### config.mk
export PLATFORM = ihp-sg13g2
export DESIGN_NAME = seq_divider
export DESIGN_NICKNAME = d
export VERILOG_FILES = /design/src/rtl/seq_divider.sv
export SDC_FILE = /design/constraint.sdc
export NUM_CORES = 1
export LEC_CHECK = 0
export BUFFER_PORTS_ARGS = -buffer_cell sg13g2_buf_4
export CAP_MARGIN = 0
export CORE_ASPECT_RATIO = 1.4
export CORE_UTILIZATION = 50
export DETAILED_ROUTE_END_ITERATION = 8
export PLACE_DENSITY = 0.7
export SYNTH_ARGS = -nofsm -noshare
export SYNTH_HDL_FRONTEND = slang
export SYNTH_SLANG_ARGS = --single-unit
export TNS_END_PERCENT = 5
### constraint.sdc
create_clock -name i_clk -period 3.05 [get_ports i_clk]
set_input_delay 0.4575 -clock i_clk [delete_from_list [all_inputs] [get_ports i_clk]]
set_output_delay 0.4575 -clock i_clk [all_outputs]
set_load 0.005 [all_outputs]
### src/rtl/seq_divider.sv
// Multi-cycle signed restoring divider: one quotient bit per cycle, sign fix-up, one-cycle done.
// Truncating division; the remainder takes the dividend's sign, and x/0 gives all ones with a flag.
module seq_divider #(
  parameter int unsigned WIDTH = 32
) (
  input  logic             i_clk,
  input  logic             i_rst_n,
  input  logic             i_start,
  input  logic [WIDTH-1:0] i_dividend,
  input  logic [WIDTH-1:0] i_divisor,
  output logic             o_busy,
  output logic             o_done,
  output logic [WIDTH-1:0] o_quotient,
  output logic [WIDTH-1:0] o_remainder,
  output logic             o_div_by_zero
);

  localparam int unsigned CW = $clog2(WIDTH + 1);
  localparam logic [CW-1:0] LastCnt = CW'(WIDTH - 1);

  typedef enum logic [1:0] {StIdle, StIter, StFix, StDone} state_e;

  state_e           r_state;
  logic [WIDTH-1:0] r_a;
  logic [WIDTH-1:0] r_q;
  logic [WIDTH-1:0] r_m;
  logic             r_sign_q;
  logic             r_sign_r;
  logic [CW-1:0]    r_count;

  logic [WIDTH:0]   w_a_sh;
  logic [WIDTH:0]   w_diff;
  logic [WIDTH-1:0] w_dvd_abs;
  logic [WIDTH-1:0] w_dvs_abs;
  logic             w_dvs_zero;

  // A is always below M (at most 2^(WIDTH-1)), so the shifted value and difference fit WIDTH+1 bits.
  assign w_a_sh     = {r_a, r_q[WIDTH-1]};
  assign w_diff     = w_a_sh - {1'b0, r_m};
  assign w_dvd_abs  = i_dividend[WIDTH-1] ? -i_dividend : i_dividend;
  assign w_dvs_abs  = i_divisor[WIDTH-1] ? -i_divisor : i_divisor;
  assign w_dvs_zero = (i_divisor == '0);

  always_ff @(posedge i_clk or negedge i_rst_n) begin
    if (!i_rst_n) begin
      r_state       <= StIdle;
      r_a           <= '0;
      r_q           <= '0;
      r_m           <= '0;
      r_sign_q      <= 1'b0;
      r_sign_r      <= 1'b0;
      r_count       <= '0;
      o_busy        <= 1'b0;
      o_done        <= 1'b0;
      o_quotient    <= '0;
      o_remainder   <= '0;
      o_div_by_zero <= 1'b0;
    end else begin
      unique case (r_state)
        StIdle: begin
          if (i_start) begin
            r_m      <= w_dvs_abs;
            r_a      <= '0;
            r_sign_q <= i_dividend[WIDTH-1] ^ i_divisor[WIDTH-1];
            r_sign_r <= i_dividend[WIDTH-1];
            r_count  <= '0;
            o_busy   <= 1'b1;
            if (w_dvs_zero) begin
              // Keep the raw dividend so it can be returned unchanged as the remainder.
              r_q     <= i_dividend;
              r_state <= StDone;
            end else begin
              r_q     <= w_dvd_abs;
              r_state <= StIter;
            end
          end
        end
        StIter: begin
          if (!w_diff[WIDTH]) begin
            r_a <= w_diff[WIDTH-1:0];
            r_q <= {r_q[WIDTH-2:0], 1'b1};
          end else begin
            r_a <= w_a_sh[WIDTH-1:0];
            r_q <= {r_q[WIDTH-2:0], 1'b0};
          end
          r_count <= r_count + CW'(1);
          if (r_count == LastCnt) begin
            r_state <= StFix;
          end
        end
        StFix: begin
          o_quotient    <= r_sign_q ? -r_q : r_q;
          o_remainder   <= r_sign_r ? -r_a : r_a;
          o_div_by_zero <= 1'b0;
          o_done        <= 1'b1;
          r_state       <= StDone;
        end
        StDone: begin
          // Entered with done low only on the divide-by-zero shortcut; publish results first.
          if (o_done) begin
            o_done  <= 1'b0;
            o_busy  <= 1'b0;
            r_state <= StIdle;
          end else begin
            o_quotient    <= '1;
            o_remainder   <= r_q;
            o_div_by_zero <= 1'b1;
            o_done        <= 1'b1;
          end
        end
        default: r_state <= StIdle;
      endcase
    end
  end

endmodule

## Word-level counts from Yosys, hierarchy flattened

Cells that the tools add are included.

- Reduce and logical (&&, ||, !) cells: 10
- Equal/unequal tests: 8
- Add/subtract/negate cells: 6
- Bitwise logic cells: 1
- Muxes and demuxes: 29

Operators with widths:

| operator | count |
|---|---|
| two-way mux 32 bit | 10 |
| one-hot mux 32 bit (2 select lines) | 4 |
| negation 32 bit | 4 |
| subtractor 33 x 32 -> 33 bit | 1 |
| logical NOT 32 bit | 1 |
| one-hot mux 6 bit (2 select lines) | 1 |
| two-way mux 2 bit | 4 |
| != test 2 bit (second input constant) | 4 |
| one-hot mux 2 bit (4 select lines) | 1 |
| adder 6 x 1 -> 6 bit (second input constant) | 1 |
| equality test 6 x 5 -> 1 bit (second input constant) | 1 |
| two-way mux 6 bit | 1 |
| one-hot mux 1 bit (2 select lines) | 3 |
| AND reduction 2 bit | 3 |
| AND reduction 3 bit | 2 |
| nonzero test 2 bit | 3 |
| two-way mux 1 bit | 5 |
| equality test 2 bit (second input constant) | 2 |
| equality test 2 x 1 -> 1 bit (second input constant) | 1 |
| logical NOT 2 bit | 1 |
| XOR 1 bit | 1 |

- Register bits after elaboration: 173
- Logic and storage cells: 66
- Bits of input ports: 67

## Depth between registers and ports, before layout

Gate-level depths: netlist of run 1.

- Word-level depth: 5
- Depth in mapped cells: 18

## Worst setup path before layout of run 1

Ideal clock, no wire load.

- Path kind: input to register
- From: input i_divisor[0]
- To: register r_q[9]
- Data arrival time: 2.527 ns
- Buffers on the path: 3
- Slack: 0.397 ns
- Stages on the path: 16
- Cell sequence: or4_1 -> nor4_2 -> nand4_1 -> nor4_2 -> nand4_1 -> nor4_2 -> nand3b_1 -> or4_1 -> or3_1 -> buf_4 -> and2_1 -> buf_4 -> buf_8 -> o21ai_1 -> xnor2_1 -> o21ai_1

- Cells in the longest elaborated chain, start to end: 4

Ends and longest elaborated chain:

| item | line | RTL |
|---|---|---|
| from (decl) | 10 | `input logic [WIDTH-1:0] i_divisor,` |
| logical NOT 32 bit | 42 | `assign w_dvs_zero = (i_divisor == '0);` |
| two-way mux 32 bit | 68 | `if (w_dvs_zero) begin` |
| two-way mux 32 bit | 61 | `if (i_start) begin` |
| one-hot mux 32 bit (2 select lines) | 59 | `unique case (r_state)` |
| to (signal assigned) | 70 | `r_q <= i_dividend;` |
| to (signal assigned) | 73 | `r_q <= w_dvd_abs;` |
| to (signal assigned) | 81 | `r_q <= {r_q[WIDTH-2:0], 1'b1};` |
| to (decl) | 25 | `logic [WIDTH-1:0] r_q;` |

Every way passes these cells. The select of a mux whose other input is x is not followed.
A chain may end at the register's enable or synchronous reset.

## Worst setup path after layout of run 1

- From: register r_q[1]
- To: register o_quotient[29]

- Cells in the longest elaborated chain, start to end: 3

Ends and longest elaborated chain:

| item | line | RTL |
|---|---|---|
| negation 32 bit | 92 | `o_quotient <= r_sign_q ? -r_q : r_q;` |
| two-way mux 32 bit | 92 |  |
| one-hot mux 32 bit (2 select lines) | 59 |  |
| to (signal assigned) | 92 |  |
| to (decl) | 13 | `output logic [WIDTH-1:0] o_quotient,` |

Every way passes these cells.

==> results of run 1 <==
per-layer routing:
metal	share of wire	track usage	wire, µm
Metal2	0.54	0.248	22200
Metal3	0.42	0.145	17400
Metal5	0	0	0
Metal4	0.042	0.00248	1760
synthesized netlist by cell type:
master	instances	area, µm²
nand2_2	1	10.9
nor2_1	123	893
dfrbpq_1	173	8480
a21o_1	11	140
xor2_1	70	1020
or4_1	9	131
buf_2	3	27.2
and3_1	3	38.1
or2_1	16	145
nor2b_1	28	254
a21oi_1	45	408
nor3_1	29	263
nor4_2	4	87.1
nand4_1	21	229
inv_1	111	604
o21ai_1	199	1810
and4_1	3	43.5
buf_1	136	987
buf_4	2	29.0
or3_1	5	63.5
and2_1	14	127
nor4_1	13	142
a22oi_1	77	835
nand3b_1	3	38.1
a221oi_1	41	595
nand2b_1	67	608
nand2_1	145	1050
nand3_1	20	181
xnor2_1	111	1610
mux2_1	1	18.1
buf_8	1	23.6
worst reg2reg max path: cells and delay by family (launching register included):
kind             cells  stage delay (ns)
AND/OR/NAND/NOR     10             2.00
AO/OA/AOI/OAI        2             0.30
flip-flops           1             0.24
XOR/XNOR             1             0.11
state kept, by name, summed over array words and instances, names as in the netlist:
name / count
o_quotient: 32
o_remainder: 32
r_count: 6
r_state: 2
o_done: 1
o_div_by_zero: 1
r_sign_r: 1
r_q: 32
r_a: 32
r_sign_q: 1
o_busy: 1
r_m: 32
cells by family after synthesis:
logic type / Yosys count
flops: 173
buf+inv: 253
mux: 1
xor+xnor: 181
simple gates: 504
compound gates: 373
cell usage in the layout, fill, tap and decap left out, types with 4 or more instances in the layout:
master,Yosys,final
a21o_1,11,11
a21oi_1,45,45
a221oi_1,41,41
a22oi_1,77,77
and2_1,14,14
buf_1,136,134
buf_16,0,16
buf_4,2,134
buf_8,1,34
dfrbpq_1,173,173
inv_1,111,124
nand2_1,145,145
nand2b_1,67,67
nand3_1,20,20
nand4_1,21,21
nor2_1,123,123
nor2b_1,28,28
nor3_1,29,29
nor4_1,13,13
nor4_2,4,4
o21ai_1,199,199
or2_1,16,16
or3_1,5,5
or4_1,9,9
xnor2_1,111,111
xor2_1,70,70
worst max-delay path by stage:
stage | from | end | slack, ns | cells past startpoint
floorplan | i_divisor[0] | r_q[9] | 0.40 | 16
global placement | i_divisor[0] | r_q[10] | 0.03 | 15
detailed placement | i_divisor[0] | r_q[16] | -0.05 | 15
CTS | r_q[1] | o_quotient[29] | 0.30 | 13
global route | r_q[1] | o_quotient[28] | 0.02 | 13
finish | r_q[1] | o_quotient[29] | 0.26 | 13
power breakdown:
group	internal, W	switching (W)
combinational	0.00214	0.00223
sequential	0.00448	0.000757
clock	0.00157	0.000745
through the flow:
stage	total power, W	instances
global placement	0.00948	1615
floorplan	0.00835	1485
global route	0.0127	1677
finish	0.0119	1677
detailed placement	0.00958	1615
CTS	0.0119	1677
final cells by class:
type | count | area [µm²]
fill | 2213 | 16700
multi-input combinational | 1059 | 10700
sequential | 173 | 8480
timing repair buffer | 272 | 2970
clock buffer | 49 | 1500
inverter | 111 | 604
clock inverter | 13 | 70.8
==> metrics, run 1 <==
status complete, but fails checks; failing checks max-fanout violations; cts bufs inserted 49; placed cell area 22,800 µm²; Die H 277 µm; crit path max fanout 7; fin util 0.594; port buffer count 133; flop-to-flop setup slack 0.26 ns; Worst path top cell family by delay simple AND/OR/NAND/NOR gates; Well-Tap Cells 0; crit path max-delay cell type and4_1; clock root buffer buf_8; largest net degree at the start of global routing 17; worst skew pair latency 0.38 ns; Final Wtd Congestion 0.496; die width 208 µm; Placeable Area 41,000 µm²; die footprint 57,500 µm²; fraction of layout cells with a size suffix above 1 0.114; reg2reg start r_q[1]; DRC violations left 0; hold slack 0.284 ns; Hold Startpoint r_m[29]; Max-Cap Viols 0; Final Cycle Share 0.915; DR WL/cell 24.7 µm; xor and xnor area share after synthesis 0.126; Final Hold Viols 0; Total Wirelength 41,400 µm; H-tree depth 5; VDD IR max 33.4 mV; Final ANT Viol Nets 0; total grt overflow 0; postcts setup bufs 0; Design Area, Final 24,400 µm²; global-route wire length before repair 66,100 µm; Final WS setup 0.260 ns; drt first pass iters 5; Hold Path Cell Cnt 2; Fin Clk Skew 0.00741 ns; largest family of logic cells by synthesized area simple AND/OR/NAND/NOR gates; proportion of synthesized chip area in sequential cells 0.406; post-synthesis cell type count 31; DRT iter0 DRCs 692; Setup CP Type reg -> reg; FF-to-FF path depth 13; Least-Margin Pin Slew 0.543 ns; worst path buffer plus inverter count 0; vias 10,386; Yosys warning total 1; Cell Area, Synth 20,900 µm²; Placement Setup Slack -0.0513 ns; CP Launch Type register; Syn Area/Cell 14.1 µm²; Tightest Hold Check Type reg -> reg; flops & latches, synth 173; Setup violations, final 0; critical path required time 3.29 ns; crit path time final 2.79 ns; Hold Path Sink r_m[29]; # hold bufs at CTS 0; highest clock rate 358 MHz; Nets 1,733; Slew headroom 0.783; Clock Sink Count 173; count of pins over their slew limit 0; max-fanout violation count 1; RSZ-0062 raised after global routing false; CTS tree built; vias in the first global route 10,318; dpl hpwl 33,000 µm; worst path arrival time 3.03 ns; setup TNS 0 ns; Critical Path, Cell by Cell or4_1, or4_1, nor4_1, and4_1, nand4_1, nand2b_1, or4_1, or2_1, or2_1, o21ai_1, nand2_1, xnor2_1, a22oi_1; mux cell area share after synthesis 0.000869; clock buffer depth 3; Std-Cell Rows 63; Power Density 489 nW/µm²; Post-CTS Resized 0; Initial Utilization 0.509; crit-path most repeated cell or4_1; CP endpoint kind register; static leakage 1200 nW; diode count 0; DR vias/cell 6.19; reg-to-reg endpoint o_quotient[29]; post-synthesis compound-gate area fraction 0.181; CP max stage delay 0.30 ns; gr usage total 0.0965; Post-Syn Instances 1,485; post-synthesis net count 1,552; simple-gate share of the synthesized area 0.206; Clock transition at path regs 0.03 ns; Synth-to-Final Area Change 16.6%; IO Count 134; initial antenna violation count 0
Note: power is estimated with default switching activity, not from simulation.
==> inputs of run 2 (changes only) <==
==> constraint.sdc (replaced) <==
create_clock -name i_clk -period 3.05 [get_ports i_clk]
set_input_delay 0 -clock i_clk [delete_from_list [all_inputs] [get_ports i_clk]]
set_output_delay 0 -clock i_clk [all_outputs]
set_load 0.005 [all_outputs]
==> run 2 against run 1 <==
Compared with the run above:
- the run still ends with max-fanout violations unresolved
- combinational power is 3% higher
- register-to-register slack better by 0.09 ns
- die area unchanged
- routed wire length rose by 2.3%
- utilization increased by 3.6 points
- fmax shrank 0.89%
- largest power group unchanged
==> metrics, run 2 (synthesis results as in run 1) <==
status complete, but fails checks; failing checks max-fanout violations; reg-to-reg endpoint o_quotient[29]; Final Cycle Share 0.923 (+0.00823); port buffer count 133 (unchanged); CTS tree built; CP endpoint kind register; Clock Sink Count 173 (unchanged); largest net degree at the start of global routing 17 (unchanged); fin util 0.630 (+0.0363); Hold Path Cell Cnt 6 (+4); clock buffer depth 3 (unchanged); crit path max fanout 8 (+1); CP Launch Type input port; initial antenna violation count 0 (unchanged); global-route wire length before repair 68,300 µm (+3.2%); FF-to-FF path depth 13 (unchanged); RSZ-0062 raised after global routing false; VDD IR max 7.21 mV (-78%); Final WS setup 0.235 ns (-0.0251 ns); FILL cells 2,048 (-7.5%); Std-Cell Rows 63 (unchanged); setup TNS 0 ns (unchanged); Power Density 466 nW/µm² (-4.9%); diode count 0 (unchanged); DR WL Metal3 17,400 µm (-0.33%); crit path time final 2.81 ns (+0.0251 ns); DRT iter0 DRCs 685 (-1.0%); gr usage total 0.0989 (+0.00245); clock root buffer buf_8; DR vias/cell 6.13 (-1.1%); DR WL Metal4 2170 µm (+23%); IO Count 134 (unchanged); vias 10,801 (+4.0%); max-fanout violation count 1 (unchanged); drt first pass iters 5 (unchanged); Placeable Area 41,000 µm² (unchanged); die footprint 57,500 µm² (unchanged); Critical Path, Cell by Cell dlygate4sd3_1, buf_4, nor4_2, nand4_1, nor4_2, nand4_1, nor4_2, nand3b_1, or4_1, or3_1, nand2_2, buf_1, nor2_1, xnor2_1, dlygate4sd3_1, o21ai_1; Clock transition at path regs 0.03 ns (about the same); highest clock rate 355 MHz (-0.89%); Final Wtd Congestion 0.490 (-1.3%); fraction of layout cells with a size suffix above 1 0.111 (-0.00388); DRT Metal2 WL 22,800 µm (+2.6%); Least-Margin Pin Slew 0.444 ns (-0.0991 ns); Nets 1,819 (+5.0%); Setup CP Type in -> reg; flop-to-flop setup slack 0.35 ns (+0.09 ns); static leakage 1150 nW (-3.9%); crit-path most repeated cell nor4_2; count of pins over their slew limit 0 (unchanged); worst skew pair latency 0.37 ns (about the same); Final Hold Viols 0 (unchanged); worst path arrival time 3.05 ns (+0.02 ns); Total Wirelength 42,400 µm (+2.3%); DR WL/cell 24.1 µm (-2.7%); most frequent cells in the layout o21ai_1, dfrbpq_1, nand2_1, buf_4, buf_1; H-tree depth 5 (unchanged); dpl hpwl 33,000 µm (about the same); Fin Clk Skew 0.00553 ns (-0.00188 ns); total grt overflow 0 (unchanged); cts bufs inserted 49 (unchanged); Setup violations, final 0 (unchanged); CP max stage delay 0.39 ns (+0.09 ns); Final ANT Viol Nets 0 (unchanged); Synth-to-Final Area Change 23.8%; crit path launch i_divisor[5]; Slew headroom 0.823 (+0.0395); die width 208 µm (unchanged); Tightest Hold Check Type in -> reg; vias in the first global route 10,697 (+3.7%); critical path required time 3.28 ns (about the same); CP endpoint r_q[7]; Die H 277 µm (unchanged); Tot Pwr 0.0120 W (+0.97%); Well-Tap Cells 0 (unchanged); reg2reg start r_q[1]; Initial Utilization 0.509 (unchanged); Placement Setup Slack 0.268 ns (+0.320 ns); hold slack 0.0644 ns (-0.220 ns); commonest non-fill, non-tap cell in the layout o21ai_1; DRC violations left 0 (unchanged); crit path max-delay cell type dlygate4sd3_1; Max-Cap Viols 0 (unchanged)
-- run 2: layout make-up --
class,instances,area [µm²],area share
clock inverters,13,70.8,0.00274
repair buffers,358,4450,0.172
flip-flops and latches,173,8480,0.328
clock buffers,49,1500,0.0582
inverters,111,604,0.0234
multi-input cells,1059,10700,0.416
-- run 2: worst min path at each step --
stage / startpoint / slack, ns / to
2_1_floorplan: i_rst_n / 0.1 / o_busy
3_3_place_gp: i_divisor[0] / 0.21 / r_m[0]
3_5_place_dp: i_divisor[0] / 0.21 / r_m[0]
4_1_cts: i_divisor[3] / 0.03 / r_m[4]
5_1_grt: i_divisor[3] / 0.05 / r_m[4]
6_report: i_divisor[3] / 0.06 / r_m[4]
-- run 2: routing by layer --
layer / track usage / share of wire / up-vias
Metal1: - / - / 5665
Metal2: 0.254 / 0.54 / 4818
Metal3: 0.147 / 0.41 / 314
Metal4: 0.00488 / 0.051 / 4
Metal5: 0 / 0.00038 / -
-- run 2: metrics by stage --
stage / area (µm²) / instances
2_1_floorplan: 20900 / 1485
3_3_place_gp: 22700 / 1607
3_5_place_dp: 22700 / 1607
4_1_cts: 25800 / 1762
5_1_grt: 25900 / 1763
6_report: 25900 / 1763
-- run 2: what timing repair did --
item | in CTS | in global routing
resized for setup | 0 | 2
setup buffers | 0 | 1
hold endpoints to repair | 69 | 0
hold buffers | 93 | 0
endpoints found under the setup margin | 0 | 11
-- run 2: critical path, delay by kind of cell --
kind | cells | cell delay [ns]
simple gates | 10 | 1.79
compound gates | 1 | 0.11
buf+inv | 4 | 1.05
xor+xnor | 1 | 0.10
-- run 2: report_power, final --
part,internal (W),switching [W]
registers,0.00448,0.000757
clock network,0.00157,0.000739
logic,0.00225,0.00225
==> inputs of run 3 (changes only) <==
--- a/config.mk
+++ b/config.mk
@@ -8,9 +8,10 @@
 export BUFFER_PORTS_ARGS = -buffer_cell sg13g2_buf_4
 export CAP_MARGIN = 0
 export CORE_ASPECT_RATIO = 1.4
+export CORE_MARGIN = 25
 export CORE_UTILIZATION = 50
 export DETAILED_ROUTE_END_ITERATION = 8
-export PLACE_DENSITY = 0.7
+export PLACE_DENSITY = 0.74
 export SYNTH_ARGS = -nofsm -noshare
 export SYNTH_HDL_FRONTEND = slang
 export SYNTH_SLANG_ARGS = --single-unit
==> constraint.sdc (replaced) <==
create_clock -name i_clk -period 2.75 [get_ports i_clk]
set_input_delay 0 -clock i_clk [delete_from_list [all_inputs] [get_ports i_clk]]
set_output_delay 0 -clock i_clk [all_outputs]
set_load 0.005 [all_outputs]
==> run 3 against run 2 <==
Compared with the run above:
- the run still ends with max-fanout violations unresolved
- sequential share of layout area fell by 0.17 points
- combinational power rose by 14%
- utilization rose by 0.50 points
==> metrics, run 3 (synthesis results as in run 1) <==
dpl hpwl 33,900 µm (+2.7%); count of pins over their slew limit 0 (unchanged); Clock Sink Count 173 (unchanged); Final Cycle Share 0.951; Placeable Area 40,900 µm² (-0.28%); failing checks max-fanout violations; DRT iter0 DRCs 725 (+5.8%); Final Hold Viols 0 (unchanged); VDD IR max 13.0 mV (+80%); DRT Metal2 WL 23,600 µm (+3.2%); Slew headroom 0.803 (-0.0197); most frequent cells in the layout o21ai_1, dfrbpq_1, nand2_1, buf_1, buf_4; total grt overflow 0 (unchanged); worst skew pair latency 0.38 ns (about the same); highest clock rate 382 MHz; max-fanout violation count 1 (unchanged); Max-Cap Viols 0 (unchanged); Initial Utilization 0.510 (+0.00142); cts bufs inserted 49 (unchanged); RSZ-0062 raised after global routing true; DR WL Metal3 18,500 µm (+6.3%); Std-Cell Rows 63 (unchanged); placed cell area 22,800 µm² (+0.27%); largest net degree at the start of global routing 17 (unchanged); DR WL Metal4 2000 µm (-8.0%); Die H 292 µm (+5.4%); vias 10,921 (+1.1%); hold slack 0.0207 ns (-0.0438 ns); IO Count 134 (unchanged); setup TNS 0 ns (unchanged); Setup CP Type in -> reg; reg2reg start r_q[2]; Design Area, Final 26,000 µm² (+0.51%); Power Density 518 nW/µm² (+11%); Clock transition at path regs 0.03 ns (about the same); DRC violations left 0 (unchanged); DR vias/cell 6.14 (+0.15%); crit path launch i_divisor[9]; die width 223 µm (+7.2%); commonest non-fill, non-tap cell in the layout o21ai_1; gr usage total 0.0897 (-0.00921); clock root buffer buf_8; Fin Clk Skew 0.0163 ns (+0.0108 ns); fraction of layout cells with a size suffix above 1 0.112 (+0.00119); CP endpoint kind register; die footprint 65,000 µm² (+13%); Well-Tap Cells 0 (unchanged); status complete, but fails checks; crit path max fanout 8 (unchanged); static leakage 1130 nW (-1.8%); crit path time final 2.62 ns; worst path arrival time 2.86 ns (-0.19 ns); drt first pass iters 5 (unchanged); clock buffer depth 3 (unchanged); Total Wirelength 44,000 µm (+3.8%); Final Wtd Congestion 0.509 (+3.8%); vias in the first global route 10,736 (+0.36%); Tightest Hold Check Type in -> reg; Synth-to-Final Area Change 24.4%; DR WL/cell 24.7 µm (+2.8%); CTS tree built; Hold Startpoint i_divisor[4]; initial antenna violation count 0 (unchanged); diode count 0 (unchanged); H-tree depth 5 (unchanged); global-route wire length before repair 69,400 µm (+1.7%); port buffer count 133 (unchanged); Final ANT Viol Nets 0 (unchanged); Nets 1,836 (+0.93%); CP Launch Type input port; Setup violations, final 0 (unchanged); top layer in use Metal4; critical path required time 3.00 ns (-0.28 ns); Least-Margin Pin Slew 0.493 ns (+0.0495 ns)
## run 3: area by class of cell
class,count,area (µm²)
Clock buffer,49,1500
Sequential cell,173,8480
Inverter,111,604
Multi-Input combinational cell,1059,10800
Timing Repair Buffer,375,4570
Clock inverter,13,70.8
Fill cell,2067,14900
## run 3: worst paths after layout
path / endpoint / slack, ns / cells past startpoint
min in group asynchronous: r_m[8] / 0.21 / 2
worst min register to register: r_m[29] / 0.29 / 2
worst max-delay path: r_q[2] / 0.13 / 17
max in group asynchronous: o_quotient[29] / 1.69 / 6
worst max register to register: o_quotient[30] / 0.17 / 14
worst min-delay path: r_m[6] / 0.02 / 6
## run 3: layer usage
layer	vias to the layer above	GRT usage
Metal5	-	0
Metal2	4895	0.230
Metal4	0	0.00328
Metal3	316	0.135
Metal1	5710	-
## run 3: timing repair
action	4_1_cts	5_1_grt
endpoints found under the hold margin	72	0
hold buffers	93	0
gates resized for setup	0	4
endpoints found under the setup margin	0	21
setup buffers	0	8
## run 3: where the power goes
group / internal, W / total [W] / switching [W]
clock: 0.00174 / 0.00257 / 0.000834
combinational: 0.00251 / 0.00510 / 0.00259
sequential: 0.00497 / 0.00577 / 0.000806
total: 0.00921 / 0.0134 / 0.00423
## run 3: metrics by stage
step / power, W / setup WS (ns) / utilization / instances
6_report: 0.0134 / 0.135 / 0.635 / 1780
5_1_grt: 0.0143 / -0.0684 / 0.635 / 1780
4_1_cts: 0.0134 / 0.0489 / 0.633 / 1772
3_5_place_dp: 0.0107 / 0.0351 / 0.557 / 1617
3_3_place_gp: 0.0105 / 0.136 / 0.557 / 1617
2_1_floorplan: 0.00926 / 0.351 / - / 1485
## run 3: critical path, cell delays in order
cell           delay [ns]
dlygate4sd3_1        0.36
buf_4                0.08
inv_1                0.05
nand4_1              0.19
nor4_2               0.23
nand4_1              0.13
buf_2                0.12
nor4_2               0.16
nand3b_1             0.19
or4_1                0.22
or3_1                0.21
and2_1               0.17
buf_4                0.13
o21ai_1              0.06
xor2_1               0.08
dlygate4sd3_1        0.39
o21ai_1              0.09
